==> src/rtl/lstm_gate_scheduler.sv <==
// Time-multiplexes one shared multiply-add unit across NUM_GATES LSTM gate pre-activations.
// Optional macro LSTM_MAC_PIPE_EN: shared unit has one output register; a DRAIN state captures the last gate.
module lstm_gate_scheduler #(
   parameter int DATA_WIDTH  = 16,
   parameter int FRACT_WIDTH = 8,
   parameter int NUM_GATES   = 4
) (
   input  logic                            clk,
   input  logic                            rst,
   input  logic                            in_valid,
   output logic                            in_ready,
   input  logic [DATA_WIDTH-1:0]           x,
   input  logic [DATA_WIDTH-1:0]           h_in,
   input  logic [NUM_GATES*DATA_WIDTH-1:0] w0_all,
   input  logic [NUM_GATES*DATA_WIDTH-1:0] w1_all,
   input  logic [NUM_GATES*DATA_WIDTH-1:0] b_all,
   output logic                            mac_en,
   output logic [DATA_WIDTH-1:0]           mac_x,
   output logic [DATA_WIDTH-1:0]           mac_h,
   output logic [DATA_WIDTH-1:0]           mac_w0,
   output logic [DATA_WIDTH-1:0]           mac_w1,
   output logic [DATA_WIDTH-1:0]           mac_b,
   input  logic [DATA_WIDTH-1:0]           mac_out,
   output logic                            out_valid,
   input  logic                            out_ready,
   output logic [NUM_GATES*DATA_WIDTH-1:0] gates_out,
   output logic                            busy
);

   localparam int CNT_W = (NUM_GATES > 1) ? $clog2(NUM_GATES) : 1;
   localparam logic [CNT_W-1:0] LAST_CNT = CNT_W'(NUM_GATES - 1);

   typedef enum logic [1:0] {
      IDLE  = 2'd0,
      ISSUE = 2'd1,
      DRAIN = 2'd2,
      DONE  = 2'd3
   } state_e;

   if (FRACT_WIDTH >= DATA_WIDTH) begin : g_bad_fract
      $error("FRACT_WIDTH must be smaller than DATA_WIDTH");
   end

   state_e                state_q, state_d;
   logic [CNT_W-1:0]      cnt_q, cnt_d;
   logic [DATA_WIDTH-1:0] x_q, x_d, h_q, h_d;
   logic [DATA_WIDTH-1:0] gates_q [NUM_GATES];
   logic [DATA_WIDTH-1:0] gates_d [NUM_GATES];
   logic [DATA_WIDTH-1:0] w0_arr  [NUM_GATES];
   logic [DATA_WIDTH-1:0] w1_arr  [NUM_GATES];
   logic [DATA_WIDTH-1:0] b_arr   [NUM_GATES];
   logic                  wr_en_s;
   logic [CNT_W-1:0]      wr_idx_s;

   for (genvar g = 0; g < NUM_GATES; g++) begin : g_slice
      assign w0_arr[g] = w0_all[g*DATA_WIDTH +: DATA_WIDTH];
      assign w1_arr[g] = w1_all[g*DATA_WIDTH +: DATA_WIDTH];
      assign b_arr[g]  = b_all[g*DATA_WIDTH +: DATA_WIDTH];
      assign gates_out[g*DATA_WIDTH +: DATA_WIDTH] = gates_q[g];
   end

   assign busy      = (state_q != IDLE);
   assign out_valid = (state_q == DONE);
   assign mac_en    = (state_q == ISSUE);
   assign in_ready  = (state_q == IDLE) && !rst;

`ifdef LSTM_MAC_PIPE_EN
   // Results return one cycle after issue, so capture follows a delayed counter/enable.
   localparam state_e ISSUE_EXIT = DRAIN;
   logic             en_dly_q;
   logic [CNT_W-1:0] cnt_dly_q;

   // Delay line aligning the write slot with the registered shared-unit result
   always_ff @(posedge clk) begin
      if (rst) begin
         en_dly_q  <= 1'b0;
         cnt_dly_q <= '0;
      end else begin
         en_dly_q  <= mac_en;
         cnt_dly_q <= cnt_q;
      end
   end

   assign wr_en_s  = en_dly_q;
   assign wr_idx_s = cnt_dly_q;
`else
   localparam state_e ISSUE_EXIT = DONE;
   assign wr_en_s  = mac_en;
   assign wr_idx_s = cnt_q;
`endif

   // Operand steering onto the shared unit; forced to zero while idle
   always_comb begin
      mac_x  = '0;
      mac_h  = '0;
      mac_w0 = '0;
      mac_w1 = '0;
      mac_b  = '0;
      if (mac_en) begin
         mac_x  = x_q;
         mac_h  = h_q;
         mac_w0 = w0_arr[cnt_q];
         mac_w1 = w1_arr[cnt_q];
         mac_b  = b_arr[cnt_q];
      end else begin
         mac_x  = '0;
      end
   end

   // Next-state, counter and sample-capture logic
   always_comb begin
      state_d = state_q;
      cnt_d   = cnt_q;
      x_d     = x_q;
      h_d     = h_q;
      case (state_q)
         IDLE: begin
            if (in_valid && in_ready) begin
               x_d     = x;
               h_d     = h_in;
               cnt_d   = '0;
               state_d = ISSUE;
            end else begin
               state_d = IDLE;
            end
         end
         ISSUE: begin
            if (cnt_q == LAST_CNT) begin
               cnt_d   = '0;
               state_d = ISSUE_EXIT;
            end else begin
               cnt_d   = cnt_q + CNT_W'(1);
            end
         end
         DRAIN: state_d = DONE;
         DONE: begin
            if (out_ready) begin
               state_d = IDLE;
            end else begin
               state_d = DONE;
            end
         end
         default: state_d = IDLE;
      endcase
   end

   // Result collection: the shared-unit output lands in the slot being retired
   always_comb begin
      gates_d = gates_q;
      if (wr_en_s) begin
         gates_d[wr_idx_s] = mac_out;
      end else begin
         gates_d = gates_q;
      end
   end

   // State and datapath registers
   always_ff @(posedge clk) begin
      if (rst) begin
         state_q <= IDLE;
         cnt_q   <= '0;
         x_q     <= '0;
         h_q     <= '0;
         for (int g = 0; g < NUM_GATES; g++) begin
            gates_q[g] <= '0;
         end
      end else begin
         state_q <= state_d;
         cnt_q   <= cnt_d;
         x_q     <= x_d;
         h_q     <= h_d;
         gates_q <= gates_d;
      end
   end

endmodule

==> config.mk <==
export PLATFORM = ihp-sg13g2
export DESIGN_NAME = lstm_gate_scheduler
export DESIGN_NICKNAME = d
export VERILOG_FILES = /design/src/rtl/lstm_gate_scheduler.sv
export SDC_FILE = /design/constraint.sdc
export NUM_CORES = 1
export LEC_CHECK = 0
export BUFFER_PORTS_ARGS = -buffer_cell sg13g2_buf_2
export CAP_MARGIN = 0
export CORE_UTILIZATION = 40
export CTS_CLUSTER_SIZE = 5
export DETAILED_ROUTE_END_ITERATION = 12
export PLACE_DENSITY = 0.72
export SETUP_SLACK_MARGIN = 0.2
export SKIP_CTS_REPAIR_TIMING = 1
export SLEW_MARGIN = 5
export SYNTH_ARGS = -nofsm -noshare
export SYNTH_HDL_FRONTEND = slang
export SYNTH_SLANG_ARGS = --single-unit
export TNS_END_PERCENT = 1
==> constraint.sdc <==
create_clock -name clk -period 1.4 [get_ports clk]
set_input_delay 0.07 -clock clk [delete_from_list [all_inputs] [get_ports clk]]
set_output_delay 0.07 -clock clk [all_outputs]
set_load 0.01 [all_outputs]
### Word-level counts from Yosys, hierarchy flattened

Index checks and enable logic that the tools add are counted.
W data, S select, Z words.

* register bits after elaboration: 100
* latch bits: 0
* memory bits (writable): 0
* ROM bits: 0
* input port bits: 244
* output and inout port bits: 148
* logic and storage cells: 51
* memories kept: 0

* add/sub/neg operators: 1
* multiply operators: 0
* divide/modulo/power cells: 0
* magnitude comparators: 2
* equal/unequal tests: 6
* shift-type cells: 0
* mux-type cells: 24
* bitwise operators: 1
* reduce and logical (&&, ||, !) cells: 9

Operator list (count)
* $mux W16: 12
* $bmux W16 S2: 3
* $bwmux W64: 1
* $demux W16 S2: 1
* $mux W2: 4
* $pmux W2 S4: 1
* $eq A2 B2 Y1 const B: 3
* $ne A2 B1 Y1 const B: 2
* $pmux W2 S2: 1
* $reduce_and A2 Y1: 2
* $reduce_bool A2 Y1: 2
* $ge A3 B3 Y1 const B: 1
* $logic_and A1 B1 Y1: 3
* $lt A3 B1 Y1 const B: 1
* $not A2 Y3: 1
* $add A2 B1 Y2 const B: 1
* $eq A2 B1 Y1 const B: 1
* $logic_not A2 Y1: 1
* $logic_not A1 Y1: 1
* $mux W1: 1

### Depth between registers and ports, before layout

Gate-level depths: netlist of run 1.

* depth in word-level cells: 6
* gate-level depth with buffers: 6
* gate-level depth less buffers: 3

### Worst setup path before layout of run 1

No wires, ideal clock.

* path type: register -> register
* from: register state_q[0]
* to: register gates_q, in the netlist gates_out[0]
* setup time: 122 ps
* arrival time: 874 ps
* data required time: 1278 ps
* slack: 404 ps
* cell stages (with the launch flop): 7
* path buffers: 3
* clock period less this slack: 996 ps
* cells stage by stage: dfrbpq_1 -> nor2b_2 -> buf_8 -> and3_1 -> buf_8 -> buf_8 -> mux2_1

* longest elaborated chain between the ends: 1

RTL lines
* start, declared: RTL line 44 `state_e state_q, state_d;`
* start signal, assigned: RTL line 168 `state_q <= state_d;`
* $eq A2 B1 Y1: RTL line 64 `assign mac_en = (state_q == ISSUE);`
* end signal, assigned: RTL line 172 `gates_q <= gates_d;`
* end, declared: RTL line 47 `logic [DATA_WIDTH-1:0] gates_q [NUM_GATES];`

No other way between the ends.
A chain may end at the register's enable or synchronous reset.

### Worst setup path in the final report of run 1

* from: register cnt_q[0]
* to: output mac_b[4]

* longest elaborated chain between the ends: 5

RTL lines
* start, declared: RTL line 45 `logic [CNT_W-1:0] cnt_q, cnt_d;`
* start signal, assigned: RTL line 169 `cnt_q <= cnt_d;`
* $not A2 Y3 (not written as such): RTL line 104 `mac_b = b_arr[cnt_q];`
* $bmux W16 S2: RTL line 104
* $mux W16 (not written as such) (2 in a row): RTL line 104
* $mux W16: RTL line 99 `if (mac_en) begin`
* end, declared: RTL line 22 `output logic [DATA_WIDTH-1:0] mac_b,`

No other way between the ends. The select of a mux whose other input is x is not followed.

==> flow_summary_export.csv, run 1 <==
group,metric,value,unit
timing,period_share,86.2,%
clock_network,clkTransAtPathRegs,30,ps
setup_path,cp_top_family,"buffers and inverters",
synth,netlist_area,0.0110,mm^2
synth,synth_xor_xnor_area_share,0,%
die,num_tap_cells,0,
route,drtPass1Iterations,4,
finish,drive_gt1_share,41.5,%
route,vias,5558,
route,postRouteAntennaNets,0,
synth,synth_comb_area_leader,"multiplexers",
clock_network,clock_latency,300,ps
timing,hold_ws,25.5,ps
synth,netlist-cell-type-count,22,
clock_network,root_buffer,"buf_8",
setup_path,criticalPathCategory,"flop to output port",
place,dp_slack,193,ps
setup_path,cp_max_fo,8,
die,ios,392,
synth,yosys.area.top_type,"dfrbpq_1",
timing,worst_slack,193,ps
synth,ys_seq_area_share,44.4,%
setup_path,crit_chain,"buf_16, buf_1, mux4_1, and2_1, buf_2",
setup_path,crit_path_max_incr_delay,250,ps
synth,ys_ff_latch,100,
clock_network,htreeDepth,4,
timing,drv_slew,0,
setup_path,worst-path-buf-inv,3,
place,gp_congestion,0.567,
status,violations,"max-fanout violations",
power_and_ir_drop,p_per_area,472,mW/mm^2
synth,muxShareOfSynthArea,32.4,%
synth,synth_compound_area_share,0.773,%
timing,slew_headroom,91.1,%
synth,synthFlopType,"dfrbpq_1",
clock_network,cts_inserted_buffers,17,
finish,fin_util,63.1,%
setup_path,cp_num_cells,5,
setup_path,cp_data_arrival_time,1140,ps
synth,syn_area_per_cell,21.8,um^2
synth,synthTopCellsByArea,"dfrbpq_1 44%, mux4_1 17%, mux2_1 16%",
place,portBuffers,391,
global_routing,grt_pass1_vias,5932,
timing,worst_pin_slew,224,ps
status,status,"finished with violations",
timing,setup_viol_count_final,0,
route,wirelength,33800,um
place,placed_area,0.0153,mm^2
timing,period_minus_slack,1210,ps
setup_path,cp-start-kind,"flop",
setup_path,rr_worst_depth,6,
clock_network,cts_tree,"done",
place,dp_hpwl,28200,um
global_routing,track_usage,10.2,%
route,drc_errors,0,
finish,multi_input_area,0.00552,mm^2
route,wl_per_cell,31.2,um
clock_network,cts_num_sinks,100,
setup_path,r2r_start,"state_q[0]",
finish,ff_latch_area,0.00490,mm^2
finish,fin_cells,1086,
global_routing,grt_overflow_total,0,
synth,yosys.area_share.simple,16.9,%
timing,drv_fanout,1,
worst_hold_path,holdPathStages,3,
timing,max_freq,0.828,GHz
job,maxCapViolations,0,
timing,clock_skew,5.97,ps
die,core_area,0.0269,mm^2
power_and_ir_drop,leakagePower,769,nW
finish,layout.nets,1320,
die,initial_core_util,41.0,%
clock_network,cts_buffer_depth,2,
route,drt_iter0_markers,215,
die,die_area,0.0404,mm^2
finish,fillers,1320,
power_and_ir_drop,ir_worst_vdd,8.26,mV
finish,antenna-diode-count,0,
die,row_count,43,
setup_path,reg2reg_to,"gates_out[9]",
worst_hold_path,min_from,"out_ready",
global_routing,antenna_found_initial,0,
place,dp_cells,1020,
worst_hold_path,hold_end,"state_q[1]",
global_routing,grt_max_degree,17,
setup_path,reg2reg_slack,190,ps
finish,area_delta_synth_final,54.1,%
route,viasPerCell,5.12,
setup_path,critPathRequiredTime,1330,ps
synth,synth.top_cell.area_share,44.4,%
synth,ys.warnings.count,1,
worst_hold_path,min_path_type,"input pin to flop",
finish,post-route-cell-area,0.0170,mm^2
setup_path,crit_slowest_cell,"mux4_1",
timing,hold_violations,0,
global_routing,grt_pass1_wl,45100,um
synth,synthesis.instances,507,
setup_path,cp-end-kind,"output port",
die,fp.dieW,201,um
timing,rsz0062_at_grt,"true",
die,die_h,201,um
==> layer usage <==
metal	track usage, %	wire length (um)
Metal5	0	28
Metal2	24.6	18500
Metal3	16.8	14900
Metal4	0.0774	418
==> Yosys cell counts, types with 2 or more instances <==
cell type and number:
a21o_1 2, mux2_1 96, and2_1 81, a21oi_1 3, nor2b_1 112, buf_1 14, o21ai_1 2, buf_4 8
dfrbpq_1 100, inv_1 4, nand3_1 4, mux4_1 48, buf_8 10, nand2_1 2, buf_2 14
==> layout by cell type (no fill, tap or decap), types with 16 or more instances in the layout <==
cell             n
buf_2          407
nor2b_1        112
tiehi          100
dfrbpq_1        97
mux2_1          96
and2_1          81
mux4_1          48
buf_1           37
dlygate4sd3_1   32
buf_16          20
inv_1           16
==> tightest hold or removal path: cells and delay by family <==
kind                   cells  cell delay, ps
buffers and inverters      1              50
AO/OA/AOI/OAI              2             170
==> state kept, by name, summed over array words and instances, names as in the netlist <==
signal     cells
cnt_q          2
gates_out     64
h_q           16
state_q        2
x_q           16
==> logic make-up (layout without fill, tap and decap cells) <==
family | count (synthesis) | in the layout
simple gates | 204 | 204
mux | 144 | 144
flops | 100 | 100
buf+inv | 50 | 530
compound gates | 8 | 8
other cells | 1 | 100
==> worst max-delay path by stage <==
stage / startpoint / endpoint / slack, ps
after floorplan: state_q[0] / gates_out[0] / 400
after global placement: state_q[0] / mac_w1[13] / 240
after detailed placement: state_q[0] / mac_w0[1] / 190
after CTS: state_q[0] / mac_w0[1] / -150
after global routing: state_q[0] / gates_out[20] / 120
final: cnt_q[0] / mac_b[4] / 190
==> stage by stage <==
stage | power [mW] | TNS, ps
6_report | 8.02 | 0
5_1_grt | 8.27 | 0
4_1_cts | 7.92 | -4600
3_5_place_dp | 5.30 | 0
3_3_place_gp | 5.29 | 0
2_1_floorplan | 4.82 | 0
==> power by group <==
part           internal [mW]  switching [mW]
registers               4.03          0.0422
clock network           1.74           0.866
logic                  0.847           0.502
==> layout make-up <==
cell class,count,area share [%]
repair buffers,497,29.5
flip-flops and latches,100,28.9
multi-input cells,356,32.5
tie cells,100,4.27
clock buffers,17,4.41
clock inverters,12,0.384
inverters,4,0.128
Note: power is estimated with default switching activity, not from simulation.
==> run 2, diff against run 1 <==
--- a/config.mk
+++ b/config.mk
@@ -7,10 +7,9 @@
 export LEC_CHECK = 0
 export BUFFER_PORTS_ARGS = -buffer_cell sg13g2_buf_2
 export CAP_MARGIN = 0
-export CORE_UTILIZATION = 40
+export CORE_UTILIZATION = 35
 export CTS_CLUSTER_SIZE = 5
 export DETAILED_ROUTE_END_ITERATION = 12
-export PLACE_DENSITY = 0.72
 export SETUP_SLACK_MARGIN = 0.2
 export SKIP_CTS_REPAIR_TIMING = 1
 export SLEW_MARGIN = 5
==> run 2 against run 1 <==
Compared with the run above:
- the flow still finishes with violations (max-fanout violations)
- global-route usage shrank 0.79 points
- flip-flop and latch count stayed put
- clock-buffer cell count did not move
- sequential share of layout area is 0.16 points lower
- worst setup slack lost 58 ps
- clock skew increased by 0.52 ps
- sequential power is essentially flat
- register-to-register slack worse by 20 ps
- final cell count is 1.3% higher
- wire length is 2.2% higher
- first-iteration DRC count grew 12%
- largest power group unchanged
- highest routed layer unchanged
==> flow_summary_export.csv, run 2 (synthesized netlist as in run 1, its figures left out) <==
group,metric,value,unit
power_and_ir_drop,p_sw,1.42,mW
clock_network,htreeDepth,4,
timing,setup_viol_count_final,0,
route,routedLengthmetal2,18100,um
clock_network,cts_inserted_buffers,17,
clock_network,clock_latency,300,ps
timing,clock_skew,6.49,ps
setup_path,cp-end-kind,"output port",
power_and_ir_drop,p_int,6.62,mW
route,wl_per_cell,31.4,um
timing,drv_slew,0,
die,initial_core_util,35.8,%
setup_path,crit_start,"cnt_q[0]",
clock_network,cts_num_sinks,100,
die,num_tap_cells,0,
timing,fin_setup_tns,0,ps
job,maxCapViolations,0,
finish,drive_gt1_share,40.9,%
power_and_ir_drop,leakagePower,991,nW
clock_network,clkTransAtPathRegs,30,ps
place,gp_congestion,0.573,
power_and_ir_drop,p_per_area,471,mW/mm^2
place,placed_area,0.0154,mm^2
setup_path,criticalPathCategory,"flop to output port",
place,portBuffers,391,
timing,rsz0062_at_grt,"true",
route,drt_iter0_markers,241,
power_and_ir_drop,p_clk_share,32.5,%
route,wl_metal4,716,um
finish,final_cell_mix,"403 x buf_2, 112 x nor2b_1, 100 x tiehi, 97 x dfrbpq_1, 96 x mux2_1",
route,viasPerCell,5.19,
finish,fillers,1691,
die,core_area,0.0308,mm^2
die,row_count,46,
die,fp.dieW,213,um
die,ios,392,
die,die_h,213,um
timing,period_minus_slack,1270,ps
setup_path,cp_max_fo,8,
setup_path,r2r_start,"state_q[0]",
power_and_ir_drop,p_comb_share,16.9,%
clock_network,root_buffer,"buf_8",
finish,fin_cells,1100,
setup_path,cp-start-kind,"flop",
worst_hold_path,min_from,"in_valid",
power_and_ir_drop,p_sw_share,17.7,%
finish,layout.nets,1334,
clock_network,cts_tree,"done",
setup_path,reg2reg_slack,170,ps
timing,hold_violations,0,
finish,final_common_cell,"buf_2",
status,violations,"max-fanout violations",
place,dp_cells,1028,
timing,max_freq,0.790,GHz
timing,slew_headroom,88.5,%
route,dr_wl_metal3,15800,um
timing,period_share,90.4,%
timing,worst_pin_slew,289,ps
place,dp_hpwl,28700,um
global_routing,grt_pass1_vias,5880,
setup_path,cp_data_arrival_time,1200,ps
finish,post-route-cell-area,0.0171,mm^2
power_and_ir_drop,ir_worst_vdd,15.7,mV
die,die_area,0.0452,mm^2
finish,area_delta_synth_final,55.0,%
status,status,"finished with violations",
global_routing,antenna_found_initial,0,
route,postRouteAntennaNets,0,
route,drtPass1Iterations,4,
finish,largest_reg_flops,64,
route,wirelength,34600,um
global_routing,grt_max_degree,17,
timing,drv_fanout,1,
global_routing,grt_pass1_wl,46500,um
global_routing,grt_overflow_total,0,
route,drc_errors,0,
setup_path,critPathRequiredTime,1330,ps
finish,fin_util,55.5,%
clock_network,cts_buffer_depth,2,
power_and_ir_drop,p_seq_share,50.6,%
finish,antenna-diode-count,0,
worst_hold_path,min_path_type,"input pin to flop",
global_routing,track_usage,9.39,%
route,vias,5714,
run 2: routing by layer:
layer | track usage [%] | part of all wire (%)
Metal4 | 0.352 | 2.1
Metal2 | 22.3 | 52
Metal5 | 0 | 0.020
Metal3 | 15.6 | 46
run 2: power groups by stage:
stage | clock network, mW | registers (mW) | logic [mW]
after floorplan | 0 | 4.10 | 0.725
after global placement | 0 | 4.11 | 1.20
after detailed placement | 0 | 4.11 | 1.21
after CTS | 2.67 | 4.07 | 1.21
after global routing | 2.78 | 4.08 | 1.44
final | 2.61 | 4.07 | 1.36
run 2: per-stage QoR:
| stage | total power [mW] | hold slack [ps] | setup slack (ps) |
|---|---|---|---|
| floorplan | 4.82 | 201 | 404 |
| global placement | 5.30 | 263 | 178 |
| detailed placement | 5.32 | 264 | 147 |
| CTS | 7.96 | -64.0 | -193 |
| global route | 8.30 | 27.3 | 75.3 |
| finish | 8.04 | 28.1 | 135 |
run 2: cell type report:
| class | count | area [um^2] | share of cell area [%] |
|---|---|---|---|
| Tie cell | 100 | 726 | 4.25 |
| Clock inverter | 12 | 65.3 | 0.382 |
| Multi-Input combinational cell | 356 | 5520 | 32.3 |
| Timing Repair Buffer | 511 | 5110 | 29.9 |
| Clock buffer | 17 | 749 | 4.38 |
| Sequential cell | 100 | 4900 | 28.7 |
| Inverter | 4 | 21.8 | 0.127 |
run 2: worst max-delay path, stage by stage (launching register included):
cell and delay [ps]:
dfrbpq_2 210, buf_16 90, buf_1 130, mux4_1 280, and2_1 100, buf_2 90
run 2: worst paths after layout:
kind,to,cells after the start
setup / recovery,mac_w0[8],5
hold / removal,state_q[0],3
setup reg to reg,gates_out[57],7
hold reg to reg,gates_out[27],2
==> run 3, diff against run 2 <==
--- a/config.mk
+++ b/config.mk
@@ -7,9 +7,10 @@
 export LEC_CHECK = 0
 export BUFFER_PORTS_ARGS = -buffer_cell sg13g2_buf_2
 export CAP_MARGIN = 0
-export CORE_UTILIZATION = 35
+export CORE_UTILIZATION = 47
 export CTS_CLUSTER_SIZE = 5
 export DETAILED_ROUTE_END_ITERATION = 12
+export PLACE_DENSITY = 0.83
 export SETUP_SLACK_MARGIN = 0.2
 export SKIP_CTS_REPAIR_TIMING = 1
 export SLEW_MARGIN = 5
==> run 3 against run 2 <==
Compared with the run above:
- via count grew 2.2%
- the run still ends with max-fanout violations unresolved
- maximum frequency is 2.9% lower
- final area fell by 0.83%
- wire length up 2.4%
- die area is 22% lower
- sequential share of layout area up 0.23 points
==> flow_summary_export.csv, run 3 (synthesized netlist as in run 1, its figures left out) <==
group,metric,value,unit
setup_path,cp-start-kind,"flop",
timing,fin_setup_tns,0,ps
setup_path,cp_data_arrival_time,1230,ps
power_and_ir_drop,ir_worst_vdd,17.5,mV
worst_hold_path,min_path_type,"input pin to flop",
global_routing,grt_pass1_vias,5807,
route,postRouteAntennaNets,0,
finish,drive_gt1_share,40.9,%
power_and_ir_drop,p_clk_share,32.6,%
die,initial_core_util,47.8,%
timing,period_minus_slack,1300,ps
clock_network,root_buffer,"buf_8",
route,wirelength,35400,um
timing,drv_fanout,1,
timing,max_freq,0.768,GHz
setup_path,critPathRequiredTime,1330,ps
global_routing,grt_overflow_total,0,
power_and_ir_drop,p_sw,1.44,mW
die,die_h,188,um
route,wl_per_cell,32.3,um
finish,post-route-cell-area,0.0170,mm^2
die,fp.dieW,188,um
clock_network,clkTransAtPathRegs,30,ps
global_routing,antenna_found_initial,0,
die,ios,392,
clock_network,cts_buffer_depth,2,
finish,final_common_cell,"buf_2",
setup_path,crit_chain,"nor2b_2, buf_8, buf_4, buf_2, and2_1, buf_2",
timing,slew_headroom,89.8,%
route,drtPass1Iterations,5,
die,core_area,0.0231,mm^2
die,row_count,40,
timing,hold_violations,0,
setup_path,cp-end-kind,"output port",
global_routing,track_usage,12.0,%
timing,setup_viol_count_final,0,
clock_network,cts_num_sinks,100,
finish,fin_util,73.4,%
status,status,"finished with violations",
timing,worst_slack,97.5,ps
route,drt_iter0_markers,417,
timing,clock_skew,5.73,ps
route,drc_errors,0,
place,portBuffers,391,
finish,antenna-diode-count,0,
power_and_ir_drop,p_int,6.59,mW
timing,hold_ws,33.4,ps
clock_network,cts_inserted_buffers,17,
route,vias,5841,
setup_path,crit_path_max_incr_delay,210,ps
die,die_area,0.0354,mm^2
clock_network,clock_latency,290,ps
route,routedLengthmetal2,19300,um
power_and_ir_drop,leakagePower,537,nW
setup_path,cp_common_cell,"buf_2",
finish,final_cell_mix,"402 x buf_2, 112 x nor2b_1, 100 x tiehi, 98 x dfrbpq_1, 96 x mux2_1",
setup_path,crit_slowest_cell,"dfrbpq_2",
finish,largest_reg_flops,64,
clock_network,cts_tree,"done",
power_and_ir_drop,p_per_area,474,mW/mm^2
route,dr_wl_metal3,15000,um
global_routing,grt_max_degree,17,
die,num_tap_cells,0,
setup_path,cp_max_fo,8,
finish,area_delta_synth_final,53.7,%
route,wl_metal4,1030,um
route,highest_layer,"Metal4",
clock_network,htreeDepth,4,
job,maxCapViolations,0,
finish,layout.nets,1329,
timing,period_share,93.0,%
place,gp_congestion,0.642,
timing,rsz0062_at_grt,"true",
route,viasPerCell,5.33,
status,violations,"max-fanout violations",
place,dp_hpwl,28400,um
timing,drv_slew,0,
power_and_ir_drop,p_comb_share,16.7,%
place,placed_area,0.0154,mm^2
place,dp_slack,111,ps
power_and_ir_drop,p_sw_share,18.0,%
power_and_ir_drop,p_seq_share,50.7,%
setup_path,criticalPathCategory,"flop to output port",
timing,worst_pin_slew,257,ps
global_routing,grt_pass1_wl,47200,um
## run 3: cell types whose count changed in the layout (fill, tap and decap cells not counted)
| cell | delta |
|---|---|
| buf_1 | -4 |
| buf_4 | +4 |
| buf_16 | -3 |
| buf_2 | -1 |
| buf_8 | -1 |
| dfrbpq_1 | +1 |
| dfrbpq_2 | -1 |
## run 3: final cells by class
cell class,instances,area [um^2]
inverters,4,21.8
clock buffers,17,749
repair buffers,506,4970
multi-input cells,356,5520
clock inverters,12,65.3
flip-flops and latches,100,4900
fillers,993,6130
tie cells,100,726
## run 3: worst paths after layout
path | to | slack [ps] | cells past startpoint | start
worst max-delay path | mac_h[2] | 100 | 6 | state_q[0]
worst min register to register | cnt_q[1] | 360 | 2 | cnt_q[0]
worst min-delay path | state_q[0] | 30 | 3 | out_ready
worst max register to register | gates_out[60] | 160 | 6 | state_q[0]
## run 3: power by group through the flow
stage	logic (mW)	clock network, mW	registers [mW]
floorplan	0.725	0	4.10
global placement	1.18	0	4.10
detailed placement	1.20	0	4.11
CTS	1.21	2.65	4.07
global route	1.41	2.75	4.08
finish	1.34	2.62	4.07
## run 3: critical path: cells and delay by family, from the launching register on
| kind | cells | cell delay (ps) |
|---|---|---|
| buffers and inverters | 4 | 460 |
| DFF | 1 | 210 |
| and+or+nand+nor | 2 | 280 |
## run 3: per-stage QoR
stage	cells	power, mW
2_1_floorplan	606	4.82
3_3_place_gp	1026	5.28
3_5_place_dp	1027	5.31
4_1_cts	1056	7.93
5_1_grt	1095	8.24
6_report	1095	8.03
## run 3: per-layer routing
metal / GRT usage [%] / up-vias
Metal1: - / 2953
Metal5: 0 / -
Metal4: 0 / 0
Metal2: 30.2 / 2732
Metal3: 19.0 / 156
